$ cat src/rtl/uart_frame_pkg.sv
// Shared types, constants and the CRC-8 helper for the framed UART transmitter.
package uart_frame_pkg;

  localparam logic [7:0] DEFAULT_SYNC_BYTE = 8'hA5;

  typedef enum logic [1:0] {
    PH_SYNC,
    PH_LEN,
    PH_DATA,
    PH_CHK
  } phase_e;

  typedef enum logic [1:0] {
    ST_ISSUE,
    ST_GUARD,
    ST_WAIT
  } step_e;

  // CRC-8, polynomial 0x07, MSB first, one byte per call.
  function automatic logic [7:0] crc8_step(input logic [7:0] crc, input logic [7:0] data);
    logic [7:0] c;
    c = crc ^ data;
    for (int i = 0; i < 8; i++) begin
      c = c[7] ? ((c << 1) ^ 8'h07) : (c << 1);
    end
    return c;
  endfunction

endpackage

$ cat src/rtl/uart_frame_fifo.sv
// Synchronous DEPTH x 8 payload FIFO with first-word-fall-through read data.
module uart_frame_fifo #(
  parameter int unsigned DEPTH = 16,
  localparam int unsigned AW = $clog2(DEPTH)
) (
  input  logic          clk_i,
  input  logic          rst_ni,
  input  logic          push_i,
  input  logic [7:0]    data_i,
  input  logic          pop_i,
  output logic [7:0]    data_o,
  output logic          full_o,
  output logic          empty_o,
  output logic [AW:0]   level_o
);

  localparam logic [AW-1:0] PTR_ONE  = AW'(1);
  localparam logic [AW:0]   CNT_ONE  = (AW+1)'(1);
  localparam logic [AW:0]   CNT_FULL = (AW+1)'(DEPTH);

  logic [7:0]    mem_q [DEPTH];
  logic [AW-1:0] wr_ptr_q;
  logic [AW-1:0] rd_ptr_q;
  logic [AW:0]   count_q;
  logic          do_push;
  logic          do_pop;

  assign full_o  = (count_q == CNT_FULL);
  assign empty_o = (count_q == '0);
  assign do_push = push_i && !full_o;
  assign do_pop  = pop_i && !empty_o;
  assign data_o  = mem_q[rd_ptr_q];
  assign level_o = count_q;

  always_ff @(posedge clk_i or negedge rst_ni) begin
    if (!rst_ni) begin
      wr_ptr_q <= '0;
      rd_ptr_q <= '0;
      count_q  <= '0;
    end else begin
      if (do_push) wr_ptr_q <= wr_ptr_q + PTR_ONE;
      if (do_pop)  rd_ptr_q <= rd_ptr_q + PTR_ONE;
      if (do_push && !do_pop) begin
        count_q <= count_q + CNT_ONE;
      end else if (do_pop && !do_push) begin
        count_q <= count_q - CNT_ONE;
      end
    end
  end

  // Storage is not reset: the pointers alone define what is valid.
  always_ff @(posedge clk_i) begin
    if (do_push) mem_q[wr_ptr_q] <= data_i;
  end

endmodule

$ cat src/rtl/uart_frame_tx.sv
// Frame transmitter: buffers payload, then sends SYNC, LEN, payload, CHK over a byte UART.
// Define UART_FRAME_CRC8_EN for a CRC-8 check byte; otherwise CHK is the byte sum mod 256.
module uart_frame_tx
  import uart_frame_pkg::*;
#(
  parameter int unsigned DEPTH     = 16,
  parameter logic [7:0]  SYNC_BYTE = DEFAULT_SYNC_BYTE,
  localparam int unsigned AW       = $clog2(DEPTH)
) (
  input  logic          clk_in,
  input  logic          rst_n_in,
  input  logic [7:0]    wr_data_in,
  input  logic          wr_en_in,
  output logic          full_out,
  output logic [AW:0]   level_out,
  input  logic          go_in,
  output logic          busy_out,
  output logic          done_out,
  output logic          err_out,
  output logic [7:0]    tx_data_out,
  output logic          tx_send_out,
  input  logic          tx_ready_in
);

  phase_e      phase_q, phase_d;
  step_e       step_q, step_d;
  logic        busy_q, busy_d;
  logic [7:0]  len_q, len_d;
  logic [7:0]  cnt_q, cnt_d;
  logic [7:0]  chk_q, chk_d;
  logic [7:0]  tx_data_q, tx_data_d;
  logic        tx_send_q, tx_send_d;
  logic        done_q, done_d;
  logic        err_q, err_d;

  logic        fifo_push;
  logic        fifo_pop;
  logic [7:0]  fifo_rd_data;
  logic        fifo_full;
  logic        fifo_empty;
  logic [AW:0] fifo_level;
  logic [7:0]  cur_byte;
  logic [7:0]  chk_next;

  uart_frame_fifo #(
    .DEPTH (DEPTH)
  ) u_fifo (
    .clk_i   (clk_in),
    .rst_ni  (rst_n_in),
    .push_i  (fifo_push),
    .data_i  (wr_data_in),
    .pop_i   (fifo_pop),
    .data_o  (fifo_rd_data),
    .full_o  (fifo_full),
    .empty_o (fifo_empty),
    .level_o (fifo_level)
  );

  always_comb begin
    case (phase_q)
      PH_SYNC: cur_byte = SYNC_BYTE;
      PH_LEN:  cur_byte = len_q;
      PH_DATA: cur_byte = fifo_rd_data;
      default: cur_byte = chk_q;
    endcase
  end

`ifdef UART_FRAME_CRC8_EN
  assign chk_next = crc8_step(chk_q, cur_byte);
`else
  assign chk_next = chk_q + cur_byte;
`endif

  always_ff @(posedge clk_in or negedge rst_n_in) begin
    if (!rst_n_in) begin
      phase_q   <= PH_SYNC;
      step_q    <= ST_ISSUE;
      busy_q    <= 1'b0;
      len_q     <= '0;
      cnt_q     <= '0;
      chk_q     <= '0;
      tx_data_q <= '0;
      tx_send_q <= 1'b0;
      done_q    <= 1'b0;
      err_q     <= 1'b0;
    end else begin
      phase_q   <= phase_d;
      step_q    <= step_d;
      busy_q    <= busy_d;
      len_q     <= len_d;
      cnt_q     <= cnt_d;
      chk_q     <= chk_d;
      tx_data_q <= tx_data_d;
      tx_send_q <= tx_send_d;
      done_q    <= done_d;
      err_q     <= err_d;
    end
  end

  // GUARD exists because tx_ready_in is still high the cycle after a send.
  always_comb begin
    phase_d   = phase_q;
    step_d    = step_q;
    busy_d    = busy_q;
    len_d     = len_q;
    cnt_d     = cnt_q;
    chk_d     = chk_q;
    tx_data_d = tx_data_q;
    tx_send_d = 1'b0;
    done_d    = 1'b0;
    err_d     = wr_en_in && (busy_q || fifo_full);
    fifo_push = wr_en_in && !busy_q && !fifo_full;
    fifo_pop  = 1'b0;

    if (!busy_q) begin
      if (go_in) begin
        busy_d  = 1'b1;
        phase_d = PH_SYNC;
        step_d  = ST_ISSUE;
        chk_d   = '0;
        len_d   = 8'(fifo_level) + 8'(fifo_push);
      end
    end else begin
      unique case (step_q)
        ST_ISSUE: begin
          if (tx_ready_in) begin
            tx_data_d = cur_byte;
            tx_send_d = 1'b1;
            step_d    = ST_GUARD;
            if (phase_q == PH_LEN || phase_q == PH_DATA) chk_d = chk_next;
            if (phase_q == PH_DATA) fifo_pop = !fifo_empty;
          end
        end
        ST_GUARD: step_d = ST_WAIT;
        ST_WAIT: begin
          if (tx_ready_in) begin
            step_d = ST_ISSUE;
            case (phase_q)
              PH_SYNC: phase_d = PH_LEN;
              PH_LEN: begin
                cnt_d   = len_q;
                phase_d = (len_q == '0) ? PH_CHK : PH_DATA;
              end
              PH_DATA: begin
                cnt_d   = cnt_q - 8'd1;
                phase_d = (cnt_q == 8'd1) ? PH_CHK : PH_DATA;
              end
              default: begin
                phase_d = PH_SYNC;
                busy_d  = 1'b0;
                done_d  = 1'b1;
              end
            endcase
          end
        end
        default: step_d = ST_ISSUE;
      endcase
    end
  end

  assign full_out    = fifo_full;
  assign level_out   = fifo_level;
  assign busy_out    = busy_q;
  assign done_out    = done_q;
  assign err_out     = err_q;
  assign tx_data_out = tx_data_q;
  assign tx_send_out = tx_send_q;

endmodule
$ cat config.mk
export PLATFORM = ihp-sg13g2
export DESIGN_NAME = uart_frame_tx
export DESIGN_NICKNAME = d
export VERILOG_FILES = /design/src/rtl/uart_frame_pkg.sv /design/src/rtl/uart_frame_fifo.sv /design/src/rtl/uart_frame_tx.sv
export SDC_FILE = /design/constraint.sdc
export NUM_CORES = 1
export LEC_CHECK = 0
export ABC_AREA = 1
export BUFFER_PORTS_ARGS = -buffer_cell sg13g2_buf_2
export CORE_ASPECT_RATIO = 0.7
export CORE_MARGIN = 20
export CORE_UTILIZATION = 25
export DETAILED_ROUTE_END_ITERATION = 12
export PLACE_DENSITY = 0.47
export SLEW_MARGIN = 10
export SYNTH_ARGS = -nofsm -noshare
export SYNTH_HDL_FRONTEND = slang
export SYNTH_SLANG_ARGS = --single-unit
$ cat constraint.sdc
create_clock -name clk_in -period 5.84 [get_ports clk_in]
set_clock_uncertainty 0.2 [all_clocks]
set_input_delay 0.876 -clock clk_in [delete_from_list [all_inputs] [get_ports clk_in]]
set_output_delay 0.876 -clock clk_in [all_outputs]
set_load 0.03 [all_outputs]
# Word-level counts from Yosys, hierarchy flattened

Memory sizes are Yosys's and may differ from the RTL's.
Index checks and enable logic that the tools add are counted.

Memory bits (writable): 128
Input port bits: 13
Flip-flop bits (word level): 53
Memories kept: 1
Bits in read-only memories: 0
Bits in latches: 0
Output and inout port bits: 18

Memories:

| memory       | words | bits a word | read ports | clocked after Yosys merged registers in | wr ports | line                  | RTL |
|---|---|---|---|---|---|---|---|
| u_fifo.mem_q | 16    | 8           | 1          | 0                                       | 1        | uart_frame_fifo.sv:21 | `logic [7:0] mem_q [DEPTH];` |

Div/mod/pow operators: 0
Equal/unequal tests: 12
Reductions and logical operators: 28
$lt $le $gt $ge: 0
Multiply operators: 0
Bitwise logic cells: 1
Shifts and indexed selects: 0
Mux-type cells: 38
Add/sub/neg operators: 7

Operators with widths:

| cell                                                  | number |
|---|---|
| 2-to-1 mux 8 bit                                      | 5 |
| one-hot mux 8 bit (3 select lines)                    | 1 |
| 2-to-1 mux 1 bit                                      | 20 |
| one-hot mux 8 bit (2 select lines)                    | 1 |
| 2-to-1 mux 2 bit                                      | 7 |
| one-hot mux 2 bit (3 select lines)                    | 2 |
| 2-to-1 mux 5 bit                                      | 2 |
| AND reduction 3 bit                                   | 3 |
| adder 4 x 1 -> 4 bit, second input constant           | 2 |
| adder 8 bit                                           | 1 |
| equality test 8 x 1 -> 1 bit, second input constant   | 1 |
| zero test 8 bit                                       | 1 |
| AND reduction 4 bit                                   | 2 |
| subtractor 8 x 1 -> 8 bit, second input constant      | 1 |
| logical AND 1 bit                                     | 7 |
| adder 5 x 1 -> 6 bit                                  | 1 |
| inequality test 2 x 1 -> 1 bit, second input constant | 3 |
| inequality test 3 bit, second input constant          | 2 |
| nonzero test 2 bit                                    | 3 |
| adder 5 x 1 -> 5 bit, second input constant           | 1 |
| equality test 5 bit, second input constant            | 1 |
| zero test 1 bit                                       | 5 |
| zero test 5 bit                                       | 1 |
| subtractor 5 x 1 -> 5 bit, second input constant      | 1 |
| 8 further kinds                                       | 12 |

# Longest topological paths before layout

Gate-level depths: netlist of the first run.

Depth in word-level cells: 10
Depth in mapped cells: 24

# Modules after synthesis

From an unflattened synthesis of the first run, not the netlist that was laid out.

Cell total of the unflattened synthesis: 1,007
Area, all modules: 16,127.6 sq um

By module, submodules not included:

| module          | area each (sq um) | times used | cells each |
|---|---|---|---|
| uart_frame_fifo | 12,205.0          | 1          | 738 |
| uart_frame_tx   | 3,922.6           | 1          | 269 |

# Least setup slack after synthesis of the first run

Ideal clock, no wire load.

Kind: input to register
From: in wr_en_in
To: reg len_q[4]
Cell stages on the path: 13
Library setup time: 0.123 ns
Arrival: 1.833 ns
Slack: 3.684 ns
Cell sequence: inv_1 nor3_2 inv_4 nor2_1 inv_1 nor2_1 inv_1 nor2_1 nand2_1 inv_1 a21oi_1 o21ai_1 o21ai_1

Cells in the longest elaborated chain, start to end: 3

Ends and longest elaborated chain:

| what                           | line                 | RTL |
|---|---|---|
| start: declaration             | uart_frame_tx.sv:13  | `input logic wr_en_in,` |
| logical AND 1 bit (2 in a row) | uart_frame_tx.sv:112 | `fifo_push = wr_en_in && !busy_q && !fifo_full;` |
| adder 5 x 1 -> 6 bit           | uart_frame_tx.sv:121 | `len_d = 8'(fifo_level) + 8'(fifo_push);` |
| end signal: assignment         | uart_frame_tx.sv:90  | `len_q <= len_d;` |
| end: declaration               | uart_frame_tx.sv:28  | `logic [7:0] len_q, len_d;` |

Every way passes these cells.
A chain may end at the register's enable or synchronous reset.

# Final worst setup path of the first run

From: reg u_fifo.rd_ptr_q[0]
To: reg chk_q[7]

Cells in the longest elaborated chain, start to end: 7

Ends and longest elaborated chain:

| what                               | line                  | RTL |
|---|---|---|
| start: declaration                 | uart_frame_fifo.sv:23 | `logic [AW-1:0] rd_ptr_q;` |
| start signal: assignment           | uart_frame_fifo.sv:42 | `if (do_pop) rd_ptr_q <= rd_ptr_q + PTR_ONE;` |
| memory (16 x 8 bit)                | -                     |  |
| one-hot mux 8 bit (3 select lines) | uart_frame_tx.sv:60   | `case (phase_q)` |
| adder 8 bit                        | uart_frame_tx.sv:71   | `assign chk_next = chk_q + cur_byte;` |
| 2-to-1 mux 8 bit                   | uart_frame_tx.sv:130  | `if (phase_q == PH_LEN \|\| phase_q == PH_DATA) chk_d = chk_next;` |
| 2-to-1 mux 8 bit                   | uart_frame_tx.sv:126  | `if (tx_ready_in) begin` |
| 2-to-1 mux 8 bit                   | uart_frame_tx.sv:124  | `unique case (step_q)` |
| 2-to-1 mux 8 bit                   | uart_frame_tx.sv:115  | `if (!busy_q) begin` |
| end signal: assignment             | uart_frame_tx.sv:92   | `chk_q <= chk_d;` |
| end: declaration                   | uart_frame_tx.sv:30   | `logic [7:0] chk_q, chk_d;` |

Every way passes these cells. The select of a mux whose other input is x is not followed.

==> metrics.yaml, run 1 <==
area_growth_pct: 22.07
gp_congestion: 0.4696
synth_area_per_cell_um2: 15.92
nWellTaps: 0
synth.cell_area_um2: 16010
cpMaxStageDelayCell: "dfrbpq_1"
io_pins: 31
htreeDepth: 5
clock-sinks: 179
grt_usage_pct: 5.449
crit_path_max_incr_delay_ps: 260
finalNonFillerCells: 1264
drc_errors: 0
cts_tree: "done"
grt_pass1_vias: 7659
synth_comb_area_leader: "simple AND/OR/NAND/NOR gates"
grt_max_degree: 17
avgViaCountPerCell: 5.723
status: "finished with violations"
max_freq_ghz: 0.3633
crit_chain: "buf_1 > buf_1 > buf_1 > buf_1 > nand2b_1 > nand3_1 > nand3_1 > nand3_1 > a21o_1 > nand3_1 > xnor2_1 > nand2_2 > nand2_2 > nand2_2 > nand2_2 > nand2_2 > nand3_1 > nand3_1 > nand3_1 > nand2_1"
cp-end-kind: "flop"
crit_fanout: 8
slew_viol_final: 0
core_area_um2: 62770
overflow: 0
clk_latency_ps: 300
cp.required_ps: 5820
cts_hold_buffers: 0
criticalPathCategory: "reg2reg"
p_int_mw: 3.570
fanout_violations: 1
r2r_start: "u_fifo.rd_ptr_q[0]$_DFFE_PN0P_"
fp.dieW_um: 342.5
cts_root_buf: "buf_16"
layout-drive-gt1-share_pct: 9.098
ant_nets: 0
post-route-period-util_pct: 47.14
cp.depth: 20
cp_num_buf_inv: 4
grt_pass1_wl_mm: 52.97
start_util_pct: 25.51
cts-resized-gates: 0
wire_per_inst_um: 27.70
preCtsSetupSlack_ps: 3078
p_clk_share_pct: 35.0
vias: 7234
drt_wl_total_mm: 35.01
synth-seq-cells: 179
critical_path.top_delay_family: "simple AND/OR/NAND/NOR gates"
worstSetupStartpointType: "flop"
pwr-share-seq_pct: 43.5
synth-simple-area-share_pct: 23.00
layout_min_cycle_time_ps: 2753
antenna_found_initial: 0
ys_warn_count: 1
finalHoldViolations: 0
clk_pin_slew_ps: 20
rsz0062_at_grt: "false"
hold_path.startpoint: "u_fifo.mem_q[13][6]$_DFFE_PP_"
crit_arrival_ps: 2730
path_common_cell: "nand3_1"
hpwl_mm: 26.81
power_mw: 4.872
nets: 1266
power.leakage_nw: 2796
synth_compound_area_share_pct: 13.90
p_comb_share_pct: 21.5
cts_setup_buffers: 0
synthDistinctLibCells: 33
synth-xor-area-share_pct: 1.269
synthMuxAreaShare_pct: 0.5665
timing.final.ws_setup_ps: 3087
fin_setup_tns_ps: 0
yosysSeqAreaShare_pct: 54.76
powerDensity_nw_per_um2: 249.2
rows: 55
cts_buffer_depth: 3
die_area_um2: 86220
synthCells: 1006
max-cap-violations: 0
hold_class: "reg2reg"
die_height_um: 251.8
violations: "max-fanout violations"
p_sw_mw: 1.299
worst-slew-pin-transition_ps: 461.9
drtIter0Drc: 267
ir_drop_mv: 3.858
diodes: 0
cts_buffers: 49
p_sw_share_pct: 26.67
reg2regPathDepth: 20
max_slew_margin_pct: 81.58
crit_start: "u_fifo.rd_ptr_q[0]$_DFFE_PN0P_"
hold-worst-slack_ps: 83.28
finalSetupViolCount: 0
synth_flop_cell: "dfrbpq_1"
dr.pass1.iters: 4
port_buffers: 30
dp_cells: 1202
hold_depth: 2
sequential cells by signal (all words and copies together) (netlist names):
| name | count |
|---|---|
| done_out | 1 |
| u_fifo.rd_ptr_q | 4 |
| busy_out | 1 |
| chk_q | 8 |
| phase_q | 2 |
| cnt_q | 8 |
| step_q | 2 |
| err_out | 1 |
| tx_data_out | 8 |
| u_fifo.mem_q | 128 |
| tx_send_out | 1 |
| len_q | 6 |
| u_fifo.level_o | 5 |
| u_fifo.wr_ptr_q | 4 |
cells by family (layout without fill, tap and decap cells):
kind of cell	after synthesis	after routing
AOI/OAI and AO/OA	239	239
xor gates and xnor gates	14	14
buffers and inverters	122	253
DFF	179	179
muxes	5	5
other	1	128
and+or+nand+nor	446	446
worst min-delay path: stages (launching register included):
cell and delay, ps:
dfrbpq_1 170, nand2_1 40, o21ai_1 40
synth_stat cells (6+ instances only):
cell type    n  area share (%)
o21ai_1    175             9.9
nor3_2       7            0.71
a22oi_1      7            0.47
nand2_1    222              10
xnor2_1     12             1.1
a21oi_1     47             2.7
nand3_1     81             4.6
nor2_2       6            0.41
nand2b_1    58             3.3
nor3_1      10            0.57
dfrbpq_1   179              55
buf_1       30             1.4
buf_4        7            0.63
inv_1       64             2.2
nor2_1      32             1.5
nor2b_1      7            0.40
nand2_2     14            0.95
buf_8        6            0.88
buf_2        6            0.34
path summary, 6_finish.rpt:
check	to	slack [ps]
min in group asynchronous	u_fifo.level_o[3]$_DFFE_PN0P_	590
max reg2reg	chk_q[7]$_DFFE_PN0P_	3090
max	chk_q[7]$_DFFE_PN0P_	3090
max in group asynchronous	cnt_q[0]$_DFFE_PN0P_	4020
min	u_fifo.mem_q[13][6]$_DFFE_PP_	80
min reg2reg	u_fifo.mem_q[13][6]$_DFFE_PP_	80
stage by stage:
| stage | util, % | area (um2) |
|---|---|---|
| finish | 31.14 | 19550 |
| floorplan | - | 16940 |
| global route | 31.14 | 19550 |
| detailed placement | 27.49 | 17250 |
| global placement | 27.49 | 17250 |
| CTS | 31.14 | 19550 |
cells in the final DEF (no fill, tap or decap), types with 7 or more instances in the layout:
cell,instances
a21oi_1,47
a22oi_1,7
buf_1,90
buf_16,49
buf_2,30
dfrbpq_1,179
inv_1,77
nand2_1,222
nand2_2,14
nand2b_1,58
nand3_1,81
nor2_1,32
nor2b_1,7
nor3_1,10
nor3_2,7
o21ai_1,175
tiehi,128
xnor2_1,12
per-layer routing:
metal   wire length (um)  global-route usage [%]
Metal2             15230                   10.60
Metal3             19420                   11.06
Metal4               352                       0
Metal5                 7                       0
cell type report:
class                           instances  area, um2
Timing Repair Buffer                  120      925.3
Sequential cell                       179       8769
Inverter                               71      428.2
Multi-Input combinational cell        704       6203
Clock inverter                         13      70.76
Clock buffer                           49       2223
Tie cell                              128      929.0
Fill cell                            4181      43220
power by group through the flow:
stage | clock network (mW) | registers, mW | logic [mW]
detailed placement | 0 | 2.13 | 1.05
CTS | 1.72 | 2.12 | 1.06
global placement | 0 | 2.13 | 1.05
global route | 1.78 | 2.14 | 1.19
finish | 1.70 | 2.12 | 1.05
floorplan | 0 | 2.12 | 0.773
No activity file was read; power rests on OpenSTA's default activity.
==> run 2, diff against run 1 <==
- ABC_AREA: 1 -> 0
- PLACE_DENSITY: 0.47 -> 0.46
- clock period: 5.84 -> 2.6 ns (I/O delays scaled with it)
==> metrics.yaml, run 2 <==
status: "finished with violations"
violations: "max-fanout violations"
cts_setup_buffers: 0
final_cell_mix: "dfrbpq_1, mux2_1, tiehi, buf_1, o21ai_1"
port_buffers: 30
synth-seq-cells: 179
vias: 5997
yosysMostFrequentCell: "dfrbpq_1"
ys_warn_count: 1
fp.dieW_um: 348.5
cp-end-kind: "flop"
r2r_start: "u_fifo.rd_ptr_q[0]$_DFFE_PN0P_"
powerDensity_nw_per_um2: 528.9
antenna_found_initial: 0
post-route-period-util_pct: 89.20
die_height_um: 256.0
synthCells: 783
grt_pass1_wl_mm: 50.71
max-cap-violations: 0
synth_compound_area_share_pct: 6.064
area_growth_pct: 19.78
synth_comb_area_leader: "multiplexers"
crit_arrival_ps: 2280
grt_max_degree: 17
dp_cells: 940
cts-resized-gates: 0
htreeDepth: 5
cp.required_ps: 2560
reg2regPathDepth: 13
synth-simple-area-share_pct: 9.900
cts_tree: "done"
multi_input_area_um2: 6866
cts_hold_buffers: 0
yosysSeqAreaShare_pct: 52.64
grt_pass1_vias: 6716
nWellTaps: 0
crit_start: "u_fifo.rd_ptr_q[0]$_DFFE_PN0P_"
worstSetupStartpointType: "flop"
synth.cell_area_um2: 16660
drc_errors: 0
wirelength_metal2_mm: 14.42
rsz0062_at_grt: "false"
synthDistinctLibCells: 34
wire_per_inst_um: 33.64
cts_buffer_depth: 3
wl_metal3_mm: 19.21
slew_viol_final: 0
die_area_um2: 89220
drt_wl_total_mm: 33.71
fillers: 4213
synth_flop_cell: "dfrbpq_1"
io_pins: 31
finalSetupViolCount: 0
synthMuxAreaShare_pct: 23.42
synth_top_cell_area_share_pct: 52.64
r2r_slack_ps: 280
seqCellArea_um2: 8769
synth-xor-area-share_pct: 1.830
gp_congestion: 0.4680
max_freq_ghz: 0.4312
avgViaCountPerCell: 5.985
cts_root_buf: "buf_16"
dr.pass1.iters: 4
max_slew_margin_pct: 81.14
fanout_violations: 1
power.leakage_nw: 2955
wl_metal4_um: 71
hold_depth: 2
crit_fanout: 8
crit_path_end: "chk_q[6]$_DFFE_PN0P_"
clock-sinks: 179
fin_setup_tns_ps: 0
layout_commonest_cell: "dfrbpq_1"
layout_min_cycle_time_ps: 2319
grt_usage_pct: 5.120
clk_latency_ps: 290
finalNonFillerCells: 1002
nets: 1004
overflow: 0
worst-slew-pin-transition_ps: 472.9
largest_reg_flops: 128
synth_area_per_cell_um2: 21.28
start_util_pct: 25.54
diodes: 0
r2r-end: "chk_q[6]$_DFFE_PN0P_"
ir_drop_mv: 8.410
yosysTopAreaCell: "dfrbpq_1"
clk_pin_slew_ps: 20
criticalPathCategory: "reg2reg"
hpwl_mm: 25.19
finalHoldViolations: 0
ant_nets: 0
core_area_um2: 65230
drtIter0Drc: 176
synthTopCellsByArea: "dfrbpq_1, mux2_1, mux4_1"
rows: 56
synthTopCellsByCount: "dfrbpq_1, mux2_1, buf_1, o21ai_1, nand2_1"
top_register: "u_fifo.mem_q"
cts_buffers: 49
hold_class: "in2reg"
layout-drive-gt1-share_pct: 10.58
[run 2: report_power, final]
part / internal (mW) / total, mW / switching (mW)
Clock: 2.74 / 3.80 / 1.06
Sequential: 4.30 / 4.55 / 0.252
Combinational: 1.11 / 2.20 / 1.08
[run 2: kinds of logic (layout without fill, tap and decap cells)]
logic type	count (synthesis)	after routing
buffers and inverters	109	201
other	1	128
multiplexers	182	182
flip-flops	179	179
AND/OR/NAND/NOR	190	190
AO/OA/AOI/OAI	101	101
XOR/XNOR	21	21
[run 2: worst min-delay path by stage]
stage                               startpoint                          to  slack [ps]
floorplan                 len_q[0]$_DFFE_PN0P_        len_q[0]$_DFFE_PN0P_          60
global placement    tx_data_out[3]$_DFFE_PN0P_  tx_data_out[3]$_DFFE_PN0P_          70
detailed placement  tx_data_out[0]$_DFFE_PN0P_  tx_data_out[0]$_DFFE_PN0P_          80
CTS                                   wr_en_in           err_out$_DFF_PN0_          40
global route                          wr_en_in           err_out$_DFF_PN0_          40
finish                                wr_en_in           err_out$_DFF_PN0_          70
[run 2: critical path, cell delays in order (launching register included)]
cell and delay (ps):
dfrbpq_1 250, buf_2 180, buf_1 190, mux2_1 200, nor2_1 60, or4_1 130
nand3_1 120, a22oi_1 140, a22oi_1 120, nor2_2 150, a21oi_1 120, nor2_2 90
mux2_1 170, a22oi_1 80
[run 2: cell type report]
type                    instances  area share, %
clock buffers                  49          11.14
clock inverters                13         0.3546
inverters                      26         0.7092
multi-input cells             494          34.41
flip-flops and latches        179          43.94
tie cells                     128          4.655
repair buffers                113          4.792
[run 2: per-layer routing]
layer	track usage (%)	part of all wire, %	vias up
Metal1	-	-	3238
Metal2	9.688	43	2735
Metal3	10.61	57	22
Metal4	0	0.21	2
Metal5	0	0.012	-
[run 2: metrics by stage]
step | instance area, um2 | util (%) | worst slack (ps) | total power [mW] | hold slack [ps]
floorplan | 17580 | - | 661.7 | 6.365 | 62.47
global placement | 17660 | 27.08 | 331.3 | 6.789 | 72.85
detailed placement | 17660 | 27.08 | 279.2 | 6.789 | 77.00
CTS | 19950 | 30.59 | 281.4 | 10.63 | 39.08
global route | 19950 | 30.59 | 90.39 | 10.98 | 42.73
finish | 19950 | 30.59 | 280.9 | 10.55 | 67.48
==> run 3, diff against run 2 <==
- CORE_ASPECT_RATIO: 0.7 -> default
==> metrics.yaml, run 3 (same netlist as run 2, synthesis figures left out) <==
p_int_mw: 7.272
p_clk_share_pct: 29.0
clk_latency_ps: 380
dr.pass1.iters: 4
overflow: 0
drc_errors: 0
criticalPathCategory: "reg2reg"
power_mw: 9.502
crit_arrival_ps: 2390
preCtsSetupSlack_ps: 282.5
cts-resized-gates: 0
die_height_um: 298.1
gp_congestion: 0.4675
post-route-period-util_pct: 90.40
core_area_um2: 65280
wire_per_inst_um: 32.53
cts_setup_buffers: 0
start_util_pct: 25.52
cts_buffers: 49
fp.dieW_um: 298.1
avgViaCountPerCell: 6.175
final_area_um2: 19370
antenna_found_initial: 0
vias: 6231
hold_class: "in2reg"
slew_viol_final: 0
port_buffers: 30
grt_max_degree: 17
hpwl_mm: 23.77
layout_min_cycle_time_ps: 2350
top_register: "u_fifo.mem_q"
nWellTaps: 0
cp-end-kind: "flop"
p_sw_share_pct: 23.43
finalHoldViolations: 0
area_growth_pct: 16.29
rsz0062_at_grt: "false"
max_slew_margin_pct: 82.37
place_area_um2: 17720
grt_pass1_wl_mm: 49.16
ant_nets: 0
worst-slew-pin-transition_ps: 442.0
max-cap-violations: 0
power.leakage_nw: 2972
final_cell_mix: "dfrbpq_1, mux2_1, tiehi, buf_1, o21ai_1"
nets: 1011
clk_pin_slew_ps: 30
layout_commonest_cell: "dfrbpq_1"
clock-sinks: 179
layout-drive-gt1-share_pct: 10.51
violations: "max-fanout violations"
fin_setup_tns_ps: 0
grt_pass1_vias: 6619
crit_fanout: 7
powerDensity_nw_per_um2: 490.4
grt_usage_pct: 4.936
fanout_violations: 1
drtIter0Drc: 249
ir_drop_mv: 5.371
status: "finished with violations"
hold-worst-slack_ps: 28.61
cp.required_ps: 2640
drt_wl_total_mm: 32.83
p_sw_mw: 2.226
max_freq_ghz: 0.4255
finalSetupViolCount: 0
diodes: 0
cts_root_buf: "buf_8"
rows: 67
p_comb_share_pct: 22.9
cts_buffer_depth: 3
die_area_um2: 88890
timing.final.ws_setup_ps: 249.6
cts_tree: "done"
io_pins: 31
htreeDepth: 5
largest_reg_flops: 128
worstSetupStartpointType: "flop"
pwr-share-seq_pct: 48.0
## run 3: area by class of cell
class | count | area (um2)
Fill cell | 4287 | 45910
Sequential cell | 179 | 8769
Clock buffer | 49 | 1504
Multi-Input combinational cell | 494 | 6866
Tie cell | 128 | 929.0
Clock inverter | 13 | 70.76
Inverter | 26 | 141.5
Timing Repair Buffer | 120 | 1094
## run 3: worst paths after layout
| path | start | endpoint | slack [ps] | cells after the start |
|---|---|---|---|---|
| hold reg to reg | tx_data_out[5]$_DFFE_PN0P_ | tx_data_out[5]$_DFFE_PN0P_ | 80 | 2 |
| setup reg to reg | u_fifo.rd_ptr_q[0]$_DFFE_PN0P_ | chk_q[6]$_DFFE_PN0P_ | 250 | 13 |
| setup / recovery | u_fifo.rd_ptr_q[0]$_DFFE_PN0P_ | chk_q[6]$_DFFE_PN0P_ | 250 | 13 |
| max in group asynchronous | rst_n_in | u_fifo.level_o[4]$_DFFE_PN0P_ | 1540 | 4 |
| hold / removal | wr_data_in[1] | u_fifo.mem_q[9][1]$_DFFE_PP_ | 30 | 2 |
| min in group asynchronous | rst_n_in | busy_out$_DFF_PN0_ | 190 | 2 |
## run 3: critical path, stage by stage (launching register included)
cell and delay (ps):
dfrbpq_1 340, buf_2 210, buf_1 140, mux2_1 170, or2_1 100, nand4_1 80, nand3_1 120, a22oi_1 140
a22oi_1 110, nor2_2 160, a21oi_1 120, nor2_2 80, mux2_1 170, a22oi_1 80
## run 3: power by group through the flow
stage	Clock (mW)	Combinational [mW]	Sequential, mW
floorplan	0	1.85	4.51
global placement	0	2.19	4.61
detailed placement	0	2.19	4.61
CTS	2.80	2.20	4.57
global route	2.93	2.39	4.61
finish	2.76	2.18	4.57
## run 3: through the flow
stage / utilization, % / instances
final: 29.68 / 1009
after global placement: 27.14 / 942
after CTS: 29.65 / 1008
after floorplan: - / 910
after detailed placement: 27.14 / 942
after global routing: 29.68 / 1009
## run 3: routing by layer
| layer | GRT usage, % | wire length, um | vias to the layer above |
|---|---|---|---|
| Metal5 | 0 | 0 | - |
| Metal4 | 0 | 416 | 0 |
| Metal3 | 8.639 | 15590 | 68 |
| Metal2 | 11.36 | 16820 | 2920 |
| Metal1 | - | - | 3243 |
## run 3: timing repair
item	4_1_cts	5_1_grt
hold buffers	4	1
hold endpoints to repair	5	1
endpoints found under the setup margin	0	0
